File: src/rtl/regfile_wb_arbiter.sv
// regfile_wb_arbiter
//
// This block drives the single register-file write port. It merges two
// sources of results:
//   - in-order pipeline writeback, which always has priority;
//   - long-latency results (mul/div/load returns), which arrive through a
//     valid/ready handshake and are buffered in a DEPTH-entry FIFO.
// The FIFO drains only in cycles with no pipeline writeback.
//
// A 32-bit pending scoreboard marks registers whose long-latency result has
// not committed yet, so decode can stall on them. Bit 0 is always 0.
//
// Optional build macro:
//   WB_BYPASS_EN - if defined, a long-latency result that arrives while the
//                  FIFO is empty and no pipeline write is present goes
//                  straight to rf_* (1-cycle latency).
//
// Ports:
//   clk, rst                    clock; asynchronous active-high reset
//   pipe_valid/_wr_addr/_wr_data/_jal/_link_addr
//                               pipeline writeback request
//   ll_issue_valid/_addr        marks a long-latency destination pending
//   ll_issue_conflict           the issued destination is already pending
//   ll_valid/_ready/_addr/_data long-latency result handshake
//   rf_wr_en/_wr_addr/_wr_data/_jal/_link_addr
//                               registered register-file write port
//   rd_addr0/1, rd_busy0/1      decode pending lookups
//   fifo_count                  long-latency FIFO occupancy
module regfile_wb_arbiter #(
  parameter int DEPTH = 4,
  parameter int CW    = 3
) (
  input  logic          clk,
  input  logic          rst,
  input  logic          pipe_valid,
  input  logic [4:0]    pipe_wr_addr,
  input  logic [31:0]   pipe_wr_data,
  input  logic          pipe_jal,
  input  logic [31:0]   pipe_link_addr,
  input  logic          ll_issue_valid,
  input  logic [4:0]    ll_issue_addr,
  output logic          ll_issue_conflict,
  input  logic          ll_valid,
  output logic          ll_ready,
  input  logic [4:0]    ll_addr,
  input  logic [31:0]   ll_data,
  output logic          rf_wr_en,
  output logic [4:0]    rf_wr_addr,
  output logic [31:0]   rf_wr_data,
  output logic          rf_jal,
  output logic [31:0]   rf_link_addr,
  input  logic [4:0]    rd_addr0,
  input  logic [4:0]    rd_addr1,
  output logic          rd_busy0,
  output logic          rd_busy1,
  output logic [CW-1:0] fifo_count
);

  localparam int PW = (DEPTH > 1) ? $clog2(DEPTH) : 1;

  // FIFO storage; no reset needed since the pointers define validity
  logic [4:0]    addr_mem [DEPTH];
  logic [31:0]   data_mem [DEPTH];
  logic [PW-1:0] wr_ptr;
  logic [PW-1:0] rd_ptr;

  logic [31:0]   pending;
  // The current rf_* write came from the long-latency path
  logic          from_ll;

  logic          fifo_full;
  logic          fifo_empty;
  logic          pop;
  logic          push;
  logic          bypass;
  logic [4:0]    head_addr;
  logic [31:0]   head_data;

  logic          wr_en_next;
  logic [4:0]    wr_addr_next;
  logic [31:0]   wr_data_next;
  logic          jal_next;
  logic [31:0]   link_next;
  logic          from_ll_next;

  assign fifo_full  = (fifo_count == CW'(DEPTH));
  assign fifo_empty = (fifo_count == '0);
  assign head_addr  = addr_mem[rd_ptr];
  assign head_data  = data_mem[rd_ptr];

  // The FIFO drains only when the pipeline leaves the write port free
  assign pop = !pipe_valid && !fifo_empty;

`ifdef WB_BYPASS_EN
  assign bypass = !pipe_valid && fifo_empty && ll_valid;
`else
  assign bypass = 1'b0;
`endif

  // When full, a same-cycle pop frees the slot the push needs
  assign ll_ready = !fifo_full || (!pipe_valid && fifo_full);
  // A bypassed result is written directly and never enters the FIFO
  assign push     = ll_valid && ll_ready && !bypass;

  assign rd_busy0          = pending[rd_addr0];
  assign rd_busy1          = pending[rd_addr1];
  assign ll_issue_conflict = pending[ll_issue_addr];

  // Write-port selection: pipeline, then FIFO head, then bypass.
  // Fields that a cycle does not load keep their previous value.
  always_comb begin
    wr_en_next   = 1'b0;
    jal_next     = 1'b0;
    wr_addr_next = rf_wr_addr;
    wr_data_next = rf_wr_data;
    link_next    = rf_link_addr;
    from_ll_next = 1'b0;
    if (pipe_valid) begin
      if (pipe_jal) begin
        wr_en_next   = 1'b1;
        jal_next     = 1'b1;
        wr_addr_next = 5'd31;
        wr_data_next = 32'd0;
        link_next    = pipe_link_addr;
      end else if (pipe_wr_addr != 5'd0) begin
        wr_en_next   = 1'b1;
        wr_addr_next = pipe_wr_addr;
        wr_data_next = pipe_wr_data;
      end
    end else if (pop) begin
      // r0 entries are popped but produce no write
      wr_en_next   = (head_addr != 5'd0);
      wr_addr_next = head_addr;
      wr_data_next = head_data;
      from_ll_next = 1'b1;
    end else if (bypass) begin
      wr_en_next   = (ll_addr != 5'd0);
      wr_addr_next = ll_addr;
      wr_data_next = ll_data;
      from_ll_next = 1'b1;
    end
  end

  always_ff @(posedge clk or posedge rst) begin
    if (rst) begin
      rf_wr_en     <= 1'b0;
      rf_wr_addr   <= 5'd0;
      rf_wr_data   <= 32'd0;
      rf_jal       <= 1'b0;
      rf_link_addr <= 32'd0;
      from_ll      <= 1'b0;
    end else begin
      rf_wr_en     <= wr_en_next;
      rf_wr_addr   <= wr_addr_next;
      rf_wr_data   <= wr_data_next;
      rf_jal       <= jal_next;
      rf_link_addr <= link_next;
      from_ll      <= from_ll_next;
    end
  end

  always_ff @(posedge clk) begin
    if (push) begin
      addr_mem[wr_ptr] <= ll_addr;
      data_mem[wr_ptr] <= ll_data;
    end
  end

  // Pointers wrap naturally because DEPTH is a power of two
  always_ff @(posedge clk or posedge rst) begin
    if (rst) begin
      wr_ptr     <= '0;
      rd_ptr     <= '0;
      fifo_count <= '0;
    end else begin
      if (push) wr_ptr <= wr_ptr + PW'(1);
      if (pop)  rd_ptr <= rd_ptr + PW'(1);
      fifo_count <= fifo_count + CW'(push) - CW'(pop);
    end
  end

  // Scoreboard. A bit clears on the edge where the register file commits
  // the long-latency write now on rf_*. A same-cycle issue to that register
  // wins over the clear.
  assign pending[0] = 1'b0;

  generate
    for (genvar gi = 1; gi < 32; gi++) begin : g_pending
      always_ff @(posedge clk or posedge rst) begin
        if (rst) begin
          pending[gi] <= 1'b0;
        end else if (ll_issue_valid && (ll_issue_addr == 5'(gi))) begin
          pending[gi] <= 1'b1;
        end else if (rf_wr_en && from_ll && (rf_wr_addr == 5'(gi))) begin
          pending[gi] <= 1'b0;
        end
      end
    end
  endgenerate

endmodule
File: config.mk
export PLATFORM = asap7
export DESIGN_NAME = regfile_wb_arbiter
export DESIGN_NICKNAME = d
export VERILOG_FILES = /design/src/rtl/regfile_wb_arbiter.sv
export SDC_FILE = /design/constraint.sdc
export NUM_CORES = 1
export LEC_CHECK = 0
export ABC_AREA = 1
export BUFFER_PORTS_ARGS = -buffer_cell BUFx2_ASAP7_75t_R
export CAP_MARGIN = 0
export CORE_ASPECT_RATIO = 1.75
export CORE_MARGIN = 1
export CORE_UTILIZATION = 30
export CORNER = BC
export CTS_BUF_LIST = BUFx16f_ASAP7_75t_R
export DETAILED_ROUTE_END_ITERATION = 10
export PLACE_DENSITY_LB_ADDON = 0.08
export SLEW_MARGIN = 0
export SYNTH_ARGS = -nofsm -noshare
export SYNTH_HDL_FRONTEND = slang
export SYNTH_SLANG_ARGS = --single-unit
export TNS_END_PERCENT = 50
File: constraint.sdc
# times in ps, capacitances in fF
create_clock -name clk -period 499 [get_ports clk]
set_clock_uncertainty 20 [all_clocks]
set_input_delay 99.8 -clock clk [delete_from_list [all_inputs] [get_ports clk]]
set_output_delay 99.8 -clock clk [all_outputs]
set_load 10 [all_outputs]
==> summary.txt, run 1 <==
Total number of vias - 13600
Initial core utilization - 30.3%
Synth cell types - 30
Die X - 21.6 um
Final HPWL DP - 3950 um
Row count - 126
CP Launch Type - input port
Crit path DAT - 290 ps
Most common cell on crit path - NOR2x1
Post-CTS Setup Bufs - 0
Footprint of the multi-input gates - 101 um^2
Min-Delay Path Class - reg -> reg
Total congestion overflow - 0
Synthesized area - 202 um^2
Fill count - 3331
Hold-fix buffers at CTS - 0
Status - finished clean
First-pass GRT wire length - 7730 um
Post-CTS sizing - 0
Fin crit share - 82.1%
Die H - 36.3 um
Max-cap violations - 0
Die ar. - 784 um^2
Critical path fanouts, max - 12
Post-route cell area - 227 um^2
FMAX - 2440 MHz
Pre-antenna DRT Iters - 4
Slew @ Worst Pin - 221 ps
Pwr/cell area - 19100 nW/um^2
Post-DRT Antenna Nets - 0
CP endpoint kind - output port
Setup tns final - 0 ps
Post-Synthesis Cells - 1531
Total track usage - 8.05%
CP peak stage delay - 51 ps
Root Driver - BUFx16f
H-tree levels - 1
CP cell instances - BUFx2, INVx1, NAND2x1, NOR2x1, NOR2x1, AOI21x1, NOR3x1, NOR2x1, BUFx2
Nets@finish - 1904
Core Region - 665 um^2
Cts bufs inserted - 15
Final count of negative-setup-slack endpoints - 0
RePlAce Congestion - 0.638
Share of layout cells above drive strength 1 - 18.6%
Clock latency on the worst-skew pair - 56 ps
Longest Clk Path Bufs - 3
CP Class - in -> out
DRT iter0 DRCs - 325
Sequential fraction of the synthesis area - 42.1%
RSZ-0062 raised after global routing - false
Slew headroom - 31.1%
Clock sink total - 258
Vias in the first global route - 12600
Synth-to-Final Area Change - 12.5%
YS warnings - 1
Clk slew on worst S/H paths - 15 ps
#FFs+latches synth - 258
Port Buffers - 204
I/O pin cnt - 205
Crit path time final - 410 ps
CP required - 379 ps
Final Hold Fails - 0
Post-route DRC - 0
DP Area - 221 um^2
Static leakage - 119 nW
N_diodes - 0
Vias per inst - 6.65
Syn avg cell area - 0.132 um^2
Routed WL - 5230 um
Mean routed wirelength per cell - 2.57 um
Crit path max-delay cell type - NAND2x1
Max rail drop VDD - 4.59 mV
Largest net degree at the start of global routing - 60
Sequential Area - 84.9 um^2
Fin. max-slew vios - 0
CTS tree - built
[per-stage QoR]
stage	power [mW]	utilization (%)	worst slack [ps]	instances	hold slack, ps
after CTS	4.38	34.1	90.7	2037	14.6
after global routing	4.51	34.1	82.2	2037	15.2
after global placement	3.79	33.3	91.2	2011	14.2
after detailed placement	3.80	33.3	91.1	2011	14.4
final	4.34	34.1	89.5	2037	14.3
after floorplan	3.49	-	122	1640	13.3
[placed cells by master, fill, tap and decap left out, types with 4 or more instances in the layout]
cell,synthesis,layout
AO21x1,276,276
NAND2x1,229,229
BUFx2,82,204
OAI21x1,155,155
DFFHQNx1,148,148
NOR2x1,139,137
INVx1,129,127
DFFASRHQNx1,110,110
TIEHIx1,1,110
AOI21x1,81,81
AND3x1,42,42
NAND2x2,32,32
OR4x1,32,32
AND2x2,20,20
BUFx3,9,19
BUFx16f,0,15
XOR2x2,8,8
INVx2,1,6
BUFx6f,8,6
NOR2x2,3,5
OA21x2,5,5
INVx3,1,4
[cell families (layout without fill, tap and decap cells)]
kind of cell | count (synthesis) | count (layout) | share of synthesized area, %
buffers and inverters | 241 | 386 | 7.93
AND/OR/NAND/NOR | 503 | 503 | 23.2
other | 1 | 110 | 0.0217
XOR/XNOR | 8 | 8 | 0.636
AO/OA/AOI/OAI | 519 | 519 | 26.0
adder cells (fa/ha/maj) | 1 | 1 | 0.101
flip-flops | 258 | 258 | 42.1
[area by class of cell]
| type | instances | area share, % |
|---|---|---|
| clock buffers | 15 | 2.12 |
| well taps | 252 | 3.24 |
| clock inverters | 11 | 0.392 |
| multi-input cells | 1031 | 44.5 |
| inverters | 131 | 2.56 |
| repair buffers | 229 | 7.67 |
| tie cells | 110 | 2.12 |
| flip-flops and latches | 258 | 37.4 |
[flip-flops by register name, summed over array words and instances (netlist names)]
name	flops
rf_wr_addr	5
wr_ptr	2
from_ll	1
rf_wr_en	1
rf_jal	1
data_mem	128
fifo_count	3
rf_wr_data	32
pending	31
rf_link_addr	32
rd_ptr	2
addr_mem	20
[critical path, delay by kind of cell]
family	cells	cell delay, ps
and+or+nand+nor	5	100
buffers and inverters	3	73
AOI/OAI and AO/OA	1	11
[power by group]
group          switching, mW  total [mW]  internal (mW)
Combinational           1.29        2.12          0.833
Clock                  0.298       0.585          0.287
Sequential             0.257        1.63           1.38
[Yosys cell counts, drive strengths merged]
| master | number | area share, % |
|---|---|---|
| AND2 | 20 | 0.87 |
| AND3 | 42 | 1.8 |
| AO21 | 276 | 12 |
| AOI21 | 81 | 4.7 |
| BUF | 110 | 5.1 |
| DFFASRHQN | 110 | 21 |
| DFFHQN | 148 | 21 |
| FA | 1 | 0.10 |
| INV | 131 | 2.9 |
| NAND2 | 261 | 12 |
| NAND3 | 2 | 0.16 |
| NOR2 | 142 | 6.2 |
| NOR3 | 1 | 0.080 |
| OA21 | 5 | 0.25 |
| OAI21 | 155 | 9.0 |
| OAI22 | 2 | 0.14 |
| OR2 | 3 | 0.17 |
| OR4 | 32 | 1.6 |
| TIEHI | 1 | 0.022 |
| XOR2 | 8 | 0.64 |
[routing by layer]
metal	vias up	track usage (%)	routed length, um
M7	-	0	0
M3	487	18.2	2790
M5	2	2.49	248
M2	7535	16.2	1860
M6	0	0	0
M4	160	2.00	337
M1	5366	-	-
[path summary, 6_finish.rpt]
path / from / to / slack [ps] / cells after the start
max: ll_issue_addr[0] / ll_issue_conflict / 89 / 9
min: addr_mem[3][1]$_DFFE_PP_ / addr_mem[3][1]$_DFFE_PP_ / 14 / 1
max reg2reg: fifo_count[1]$_DFF_PP0_ / data_mem[1][13]$_DFFE_PP_ / 214 / 8
min reg2reg: addr_mem[3][1]$_DFFE_PP_ / addr_mem[3][1]$_DFFE_PP_ / 14 / 1
max in group asynchronous: rst / rf_link_addr[15]$_DFFE_PP0P_ / 323 / 3
min in group asynchronous: rst / rf_link_addr[22]$_DFFE_PP0P_ / 35 / 2
Power figures use the tool's default switching activity.
==> run 2, diff against run 1 <==
==> constraint.sdc (replaced) <==
# times in ps, capacitances in fF
create_clock -name clk -period 410 [get_ports clk]
set_clock_uncertainty 20 [all_clocks]
set_input_delay 82 -clock clk [delete_from_list [all_inputs] [get_ports clk]]
set_output_delay 82 -clock clk [all_outputs]
set_load 10 [all_outputs]
==> run 2 against run 1 <==
  * Die area unchanged
  * Non-clock buffer count up 14
  * Register-to-register slack worse by 69 ps
  * Combinational power up 22%
  * Sequential share of layout area down 0.23 points
  * Utilization up 0.21 points
  * Via count up 1.0%
  * First-iteration DRC count down 39%
  * Wire length up 0.75%
  * Critical path depth unchanged
  * Worst setup slack worse by 47 ps
==> summary.txt, run 2 (synthesis results as in run 1) <==
Static leakage - 120 nW
Max-cap violations - 0
CP Class - in -> out
First-pass GRT wire length - 7790 um
Crit path max-delay cell type - NAND2x1
CP Launch Type - input port
Largest net degree at the start of global routing - 60
Register with the most flip-flops - data_mem
Post-route cell area - 228 um^2
Slew @ Worst Pin - 190 ps
Post-CTS sizing - 0
Die ar. - 784 um^2
Fin. max-slew vios - 0
Nets@finish - 1918
Post-DRT Antenna Nets - 0
Post-CTS Setup Bufs - 0
Hold-fix buffers at CTS - 0
RSZ-0062 raised after global routing - false
Max rail drop VDD - 5.39 mV
Routed WL - 5270 um
Total congestion overflow - 0
Vias per inst - 6.68
Synth-to-Final Area Change - 13.2%
Pwr/cell area - 23200 nW/um^2
Clk slew on worst S/H paths - 14 ps
Most common cell on crit path - NOR2x1
Min-Delay Path Class - reg -> reg
CP delay by family, top - simple AND/OR/NAND/NOR gates
Most frequent cells in the layout - AO21x1, NAND2x1, BUFx2
Clock sink total - 258
Root Driver - BUFx16f
Die H - 36.3 um
Most common library cell in the layout ignoring fill and taps - AO21x1
Status - finished clean
CP required - 308 ps
Total number of vias - 13700
Post-route DRC - 0
Longest Clk Path Bufs - 3
Fin crit share - 89.7%
Slew headroom - 40.6%
Final Hold Fails - 0
Setup tns final - 0 ps
Final HPWL DP - 3950 um
Footprint of the multi-input gates - 101 um^2
N_diodes - 0
FMAX - 2720 MHz
Cts bufs inserted - 15
DRT iter0 DRCs - 199
DP Area - 223 um^2
Mean routed wirelength per cell - 2.57 um
Crit path time final - 368 ps
Final core occ - 34.3%
Buf/Inv on CP - 3
Final Total Pwr - 5.29 mW
CP endpoint kind - output port
RePlAce Congestion - 0.600
Die X - 21.6 um
H-tree levels - 1
Total track usage - 8.10%
Reg2Reg Setup Slack - 146 ps
Top flop regs - data_mem (128), rf_link_addr (32), rf_wr_data (32)
Clock latency on the worst-skew pair - 59 ps
Row count - 126
Crit path DAT - 266 ps
Share of layout cells above drive strength 1 - 19.2%
Critical path fanouts, max - 10
CTS tree - built
Sequential Area - 84.9 um^2
Fill count - 3359
Pre-antenna DRT Iters - 4
Final count of negative-setup-slack endpoints - 0
CP cell instances - BUFx2, INVx1, NAND2x1, NOR2x1, NOR2x1, AOI21x1, NOR3x1, NOR2x1, BUFx2
Core Region - 665 um^2
Initial core utilization - 30.3%
Vias in the first global route - 12800
CP peak stage delay - 42 ps
Largest register FFs - 128
Port Buffers - 204
I/O pin cnt - 205
-- run 2: power breakdown --
| part | internal, mW | switching [mW] |
|---|---|---|
| sequential | 1.67 | 0.314 |
| clock | 0.351 | 0.366 |
| combinational | 1.02 | 1.57 |
-- run 2: layout make-up --
type	instances	area share, %
Tap cell	252	3.22
Clock inverter	10	0.402
Clock buffer	15	2.11
Sequential cell	258	37.2
Tie cell	110	2.11
Multi-Input combinational cell	1031	44.2
Inverter	131	2.55
Timing Repair Buffer	243	8.24
-- run 2: per-layer routing --
| layer | up-vias | routed length [um] | part of all wire (%) | global-route usage, % |
|---|---|---|---|---|
| M6 | 0 | 0 | 0 | 0 |
| M7 | - | 0 | 0 | 0 |
| M3 | 472 | 2800 | 53 | 18.1 |
| M1 | 5393 | - | - | - |
| M4 | 145 | 315 | 6.0 | 1.82 |
| M2 | 7675 | 1930 | 37 | 16.9 |
| M5 | 0 | 225 | 4.3 | 2.30 |
-- run 2: worst paths after layout --
check	startpoint	cells after the start	endpoint
worst max-delay path	ll_issue_addr[0]	9	ll_issue_conflict
worst min-delay path	data_mem[3][13]$_DFFE_PP_	1	data_mem[3][13]$_DFFE_PP_
worst max register to register	fifo_count[1]$_DFF_PP0_	8	data_mem[3][6]$_DFFE_PP_
worst min register to register	data_mem[3][13]$_DFFE_PP_	1	data_mem[3][13]$_DFFE_PP_
max in group asynchronous	rst	3	rf_link_addr[8]$_DFFE_PP0P_
min in group asynchronous	rst	2	rf_wr_data[3]$_DFFE_PP0P_
-- run 2: stage by stage --
step	setup WS (ps)	cells	hold slack (ps)
3_5_place_dp	45.1	2025	14.4
2_1_floorplan	68.5	1640	13.3
3_3_place_gp	44.3	2025	14.1
5_1_grt	33.3	2050	10.6
4_1_cts	44.5	2050	7.04
6_report	42.1	2050	14.3
==> run 3, diff against run 2 <==
--- a/config.mk
+++ b/config.mk
@@ -8,6 +8,8 @@
 export ABC_AREA = 1
 export BUFFER_PORTS_ARGS = -buffer_cell BUFx2_ASAP7_75t_R
 export CAP_MARGIN = 0
+export CELL_PAD_IN_SITES_DETAIL_PLACEMENT = 1
+export CELL_PAD_IN_SITES_GLOBAL_PLACEMENT = 1
 export CORE_ASPECT_RATIO = 1.75
 export CORE_MARGIN = 1
 export CORE_UTILIZATION = 30
==> run 3 against run 2 <==
  * Clock power is 3.3% lower
  * Largest power group unchanged
  * Critical path depth is the same
  * Hold slack improved by 0.078 ps
  * Final cell count is essentially flat
  * Register-to-register slack worse by 19 ps
  * First-iteration DRC count is 13% higher
  * Final area barely moved
==> summary.txt, run 3 (synthesis results as in run 1) <==
Status - finished clean
Worst Hold End - data_mem[3][8]$_DFFE_PP_
Crit path DAT - 261 ps
CP required - 308 ps
Root Driver - BUFx16f
Die X - 21.6 um
Routed WL - 5400 um
Cts bufs inserted - 15
Critical R2R Capture - data_mem[3][28]$_DFFE_PP_
Final HPWL DP - 4120 um
Static leakage - 120 nW
Die ar. - 784 um^2
Most frequent cells in the layout - AO21x1, NAND2x1, BUFx2
Worst reg2reg path depth - 8
Nets@finish - 1916
Initial core utilization - 30.3%
Hold-fix buffers at CTS - 0
Clock sink total - 258
Max-cap violations - 0
Min-Delay Path Class - reg -> reg
Post-CTS sizing - 0
CP endpoint kind - output port
Fin. max-slew vios - 0
Slew @ Worst Pin - 201 ps
CP Class - in -> out
Vias in the first global route - 13500
Pwr/cell area - 23100 nW/um^2
Final count of negative-setup-slack endpoints - 0
Fin crit share - 88.5%
N_diodes - 0
Min-delay src - data_mem[3][8]$_DFFE_PP_
RSZ-0062 raised after global routing - false
Final worst slack - 47.0 ps
First-pass GRT wire length - 8040 um
Post-CTS Setup Bufs - 0
Place WS - 48.3 ps
Port Buffers - 204
Critical path fanouts, max - 11
CP Launch Type - input port
Reg2Reg Setup Slack - 126 ps
Die H - 36.3 um
DRT iter0 DRCs - 225
RR Startpoint - fifo_count[1]$_DFF_PP0_
Share of layout cells above drive strength 1 - 18.9%
Largest register FFs - 128
Row count - 126
Post-route DRC - 0
FMAX - 2750 MHz
Core Region - 665 um^2
Longest Clk Path Bufs - 3
Most common library cell in the layout ignoring fill and taps - AO21x1
Slew headroom - 37.3%
Clk slew on worst S/H paths - 14 ps
Synth-to-Final Area Change - 13.2%
Register with the most flip-flops - data_mem
Total congestion overflow - 0
Mean routed wirelength per cell - 2.64 um
Final Hold Fails - 0
Top flop regs - data_mem (128), rf_link_addr (32), rf_wr_data (32)
Max rail drop VDD - 6.17 mV
RePlAce Congestion - 0.615
Crit path time final - 363 ps
Total track usage - 8.34%
Total number of vias - 13600
CTS tree - built
Setup tns final - 0 ps
WHS Path Cells - 1
I/O pin cnt - 205
Vias per inst - 6.63
Pre-antenna DRT Iters - 3
Clock latency on the worst-skew pair - 55 ps
Largest net degree at the start of global routing - 60
H-tree levels - 1
Post-DRT Antenna Nets - 0
-- run 3: changes by cell type in the layout (fill, tap and decap cells not counted) --
cell / change
INVx2: +2
INVx1: +4
INVx8: -1
CKINVDCx5p33: +1
BUFx3: -5
INVx4: -2
BUFx6f: +3
INVx6: -1
INVx5: -1
INVx3: -2
-- run 3: where the power goes --
part	internal, mW	switching, mW
Combinational	1.03	1.57
Sequential	1.67	0.316
Clock	0.345	0.348
-- run 3: per-layer routing --
layer	routed length, um	GRT usage [%]
M3	2880	18.9
M6	0	0
M2	1950	16.6
M4	290	1.89
M5	278	2.83
M7	0	0
-- run 3: critical path, cell delays in order --
cell and delay (ps):
BUFx2 24, INVx2 25, NAND2x1 41, NOR2x1 17
OAI21x1 14, NAND3x1 10, NOR2x1 9, NOR2x1 8
BUFx2 26
-- run 3: worst max-delay path by stage --
stage                     start                 to  slack (ps)  cells after the start
2_1_floorplan  ll_issue_addr[1]  ll_issue_conflict          68                      9
3_3_place_gp   ll_issue_addr[1]  ll_issue_conflict          49                      9
3_5_place_dp   ll_issue_addr[1]  ll_issue_conflict          48                      9
4_1_cts        ll_issue_addr[1]  ll_issue_conflict          48                      9
5_1_grt        ll_issue_addr[1]  ll_issue_conflict          38                      9
6_report       ll_issue_addr[1]  ll_issue_conflict          47                      9
-- run 3: stage by stage --
stage               util (%)  instance area, um^2  std cells  hold WS (ps)  power (mW)
detailed placement      33.5                  223       2023          14.5        4.65
global route            34.3                  228       2048          9.94        5.49
global placement        33.5                  223       2023          14.1        4.64
finish                  34.3                  228       2048          14.4        5.28
floorplan                  -                  206       1640          13.3        4.24
CTS                     34.3                  228       2048          10.9        5.34
-- run 3: final cells by class --
| cell class | count | area (um^2) |
|---|---|---|
| sequential | 258 | 84.9 |
| fill | 3878 | 437 |
| clock buffer | 15 | 4.81 |
| tie | 110 | 4.81 |
| multi-input combinational | 1031 | 101 |
| timing repair buffer | 241 | 18.8 |
| tap | 252 | 7.35 |
| clock inverter | 10 | 0.831 |
| inverter | 131 | 5.83 |
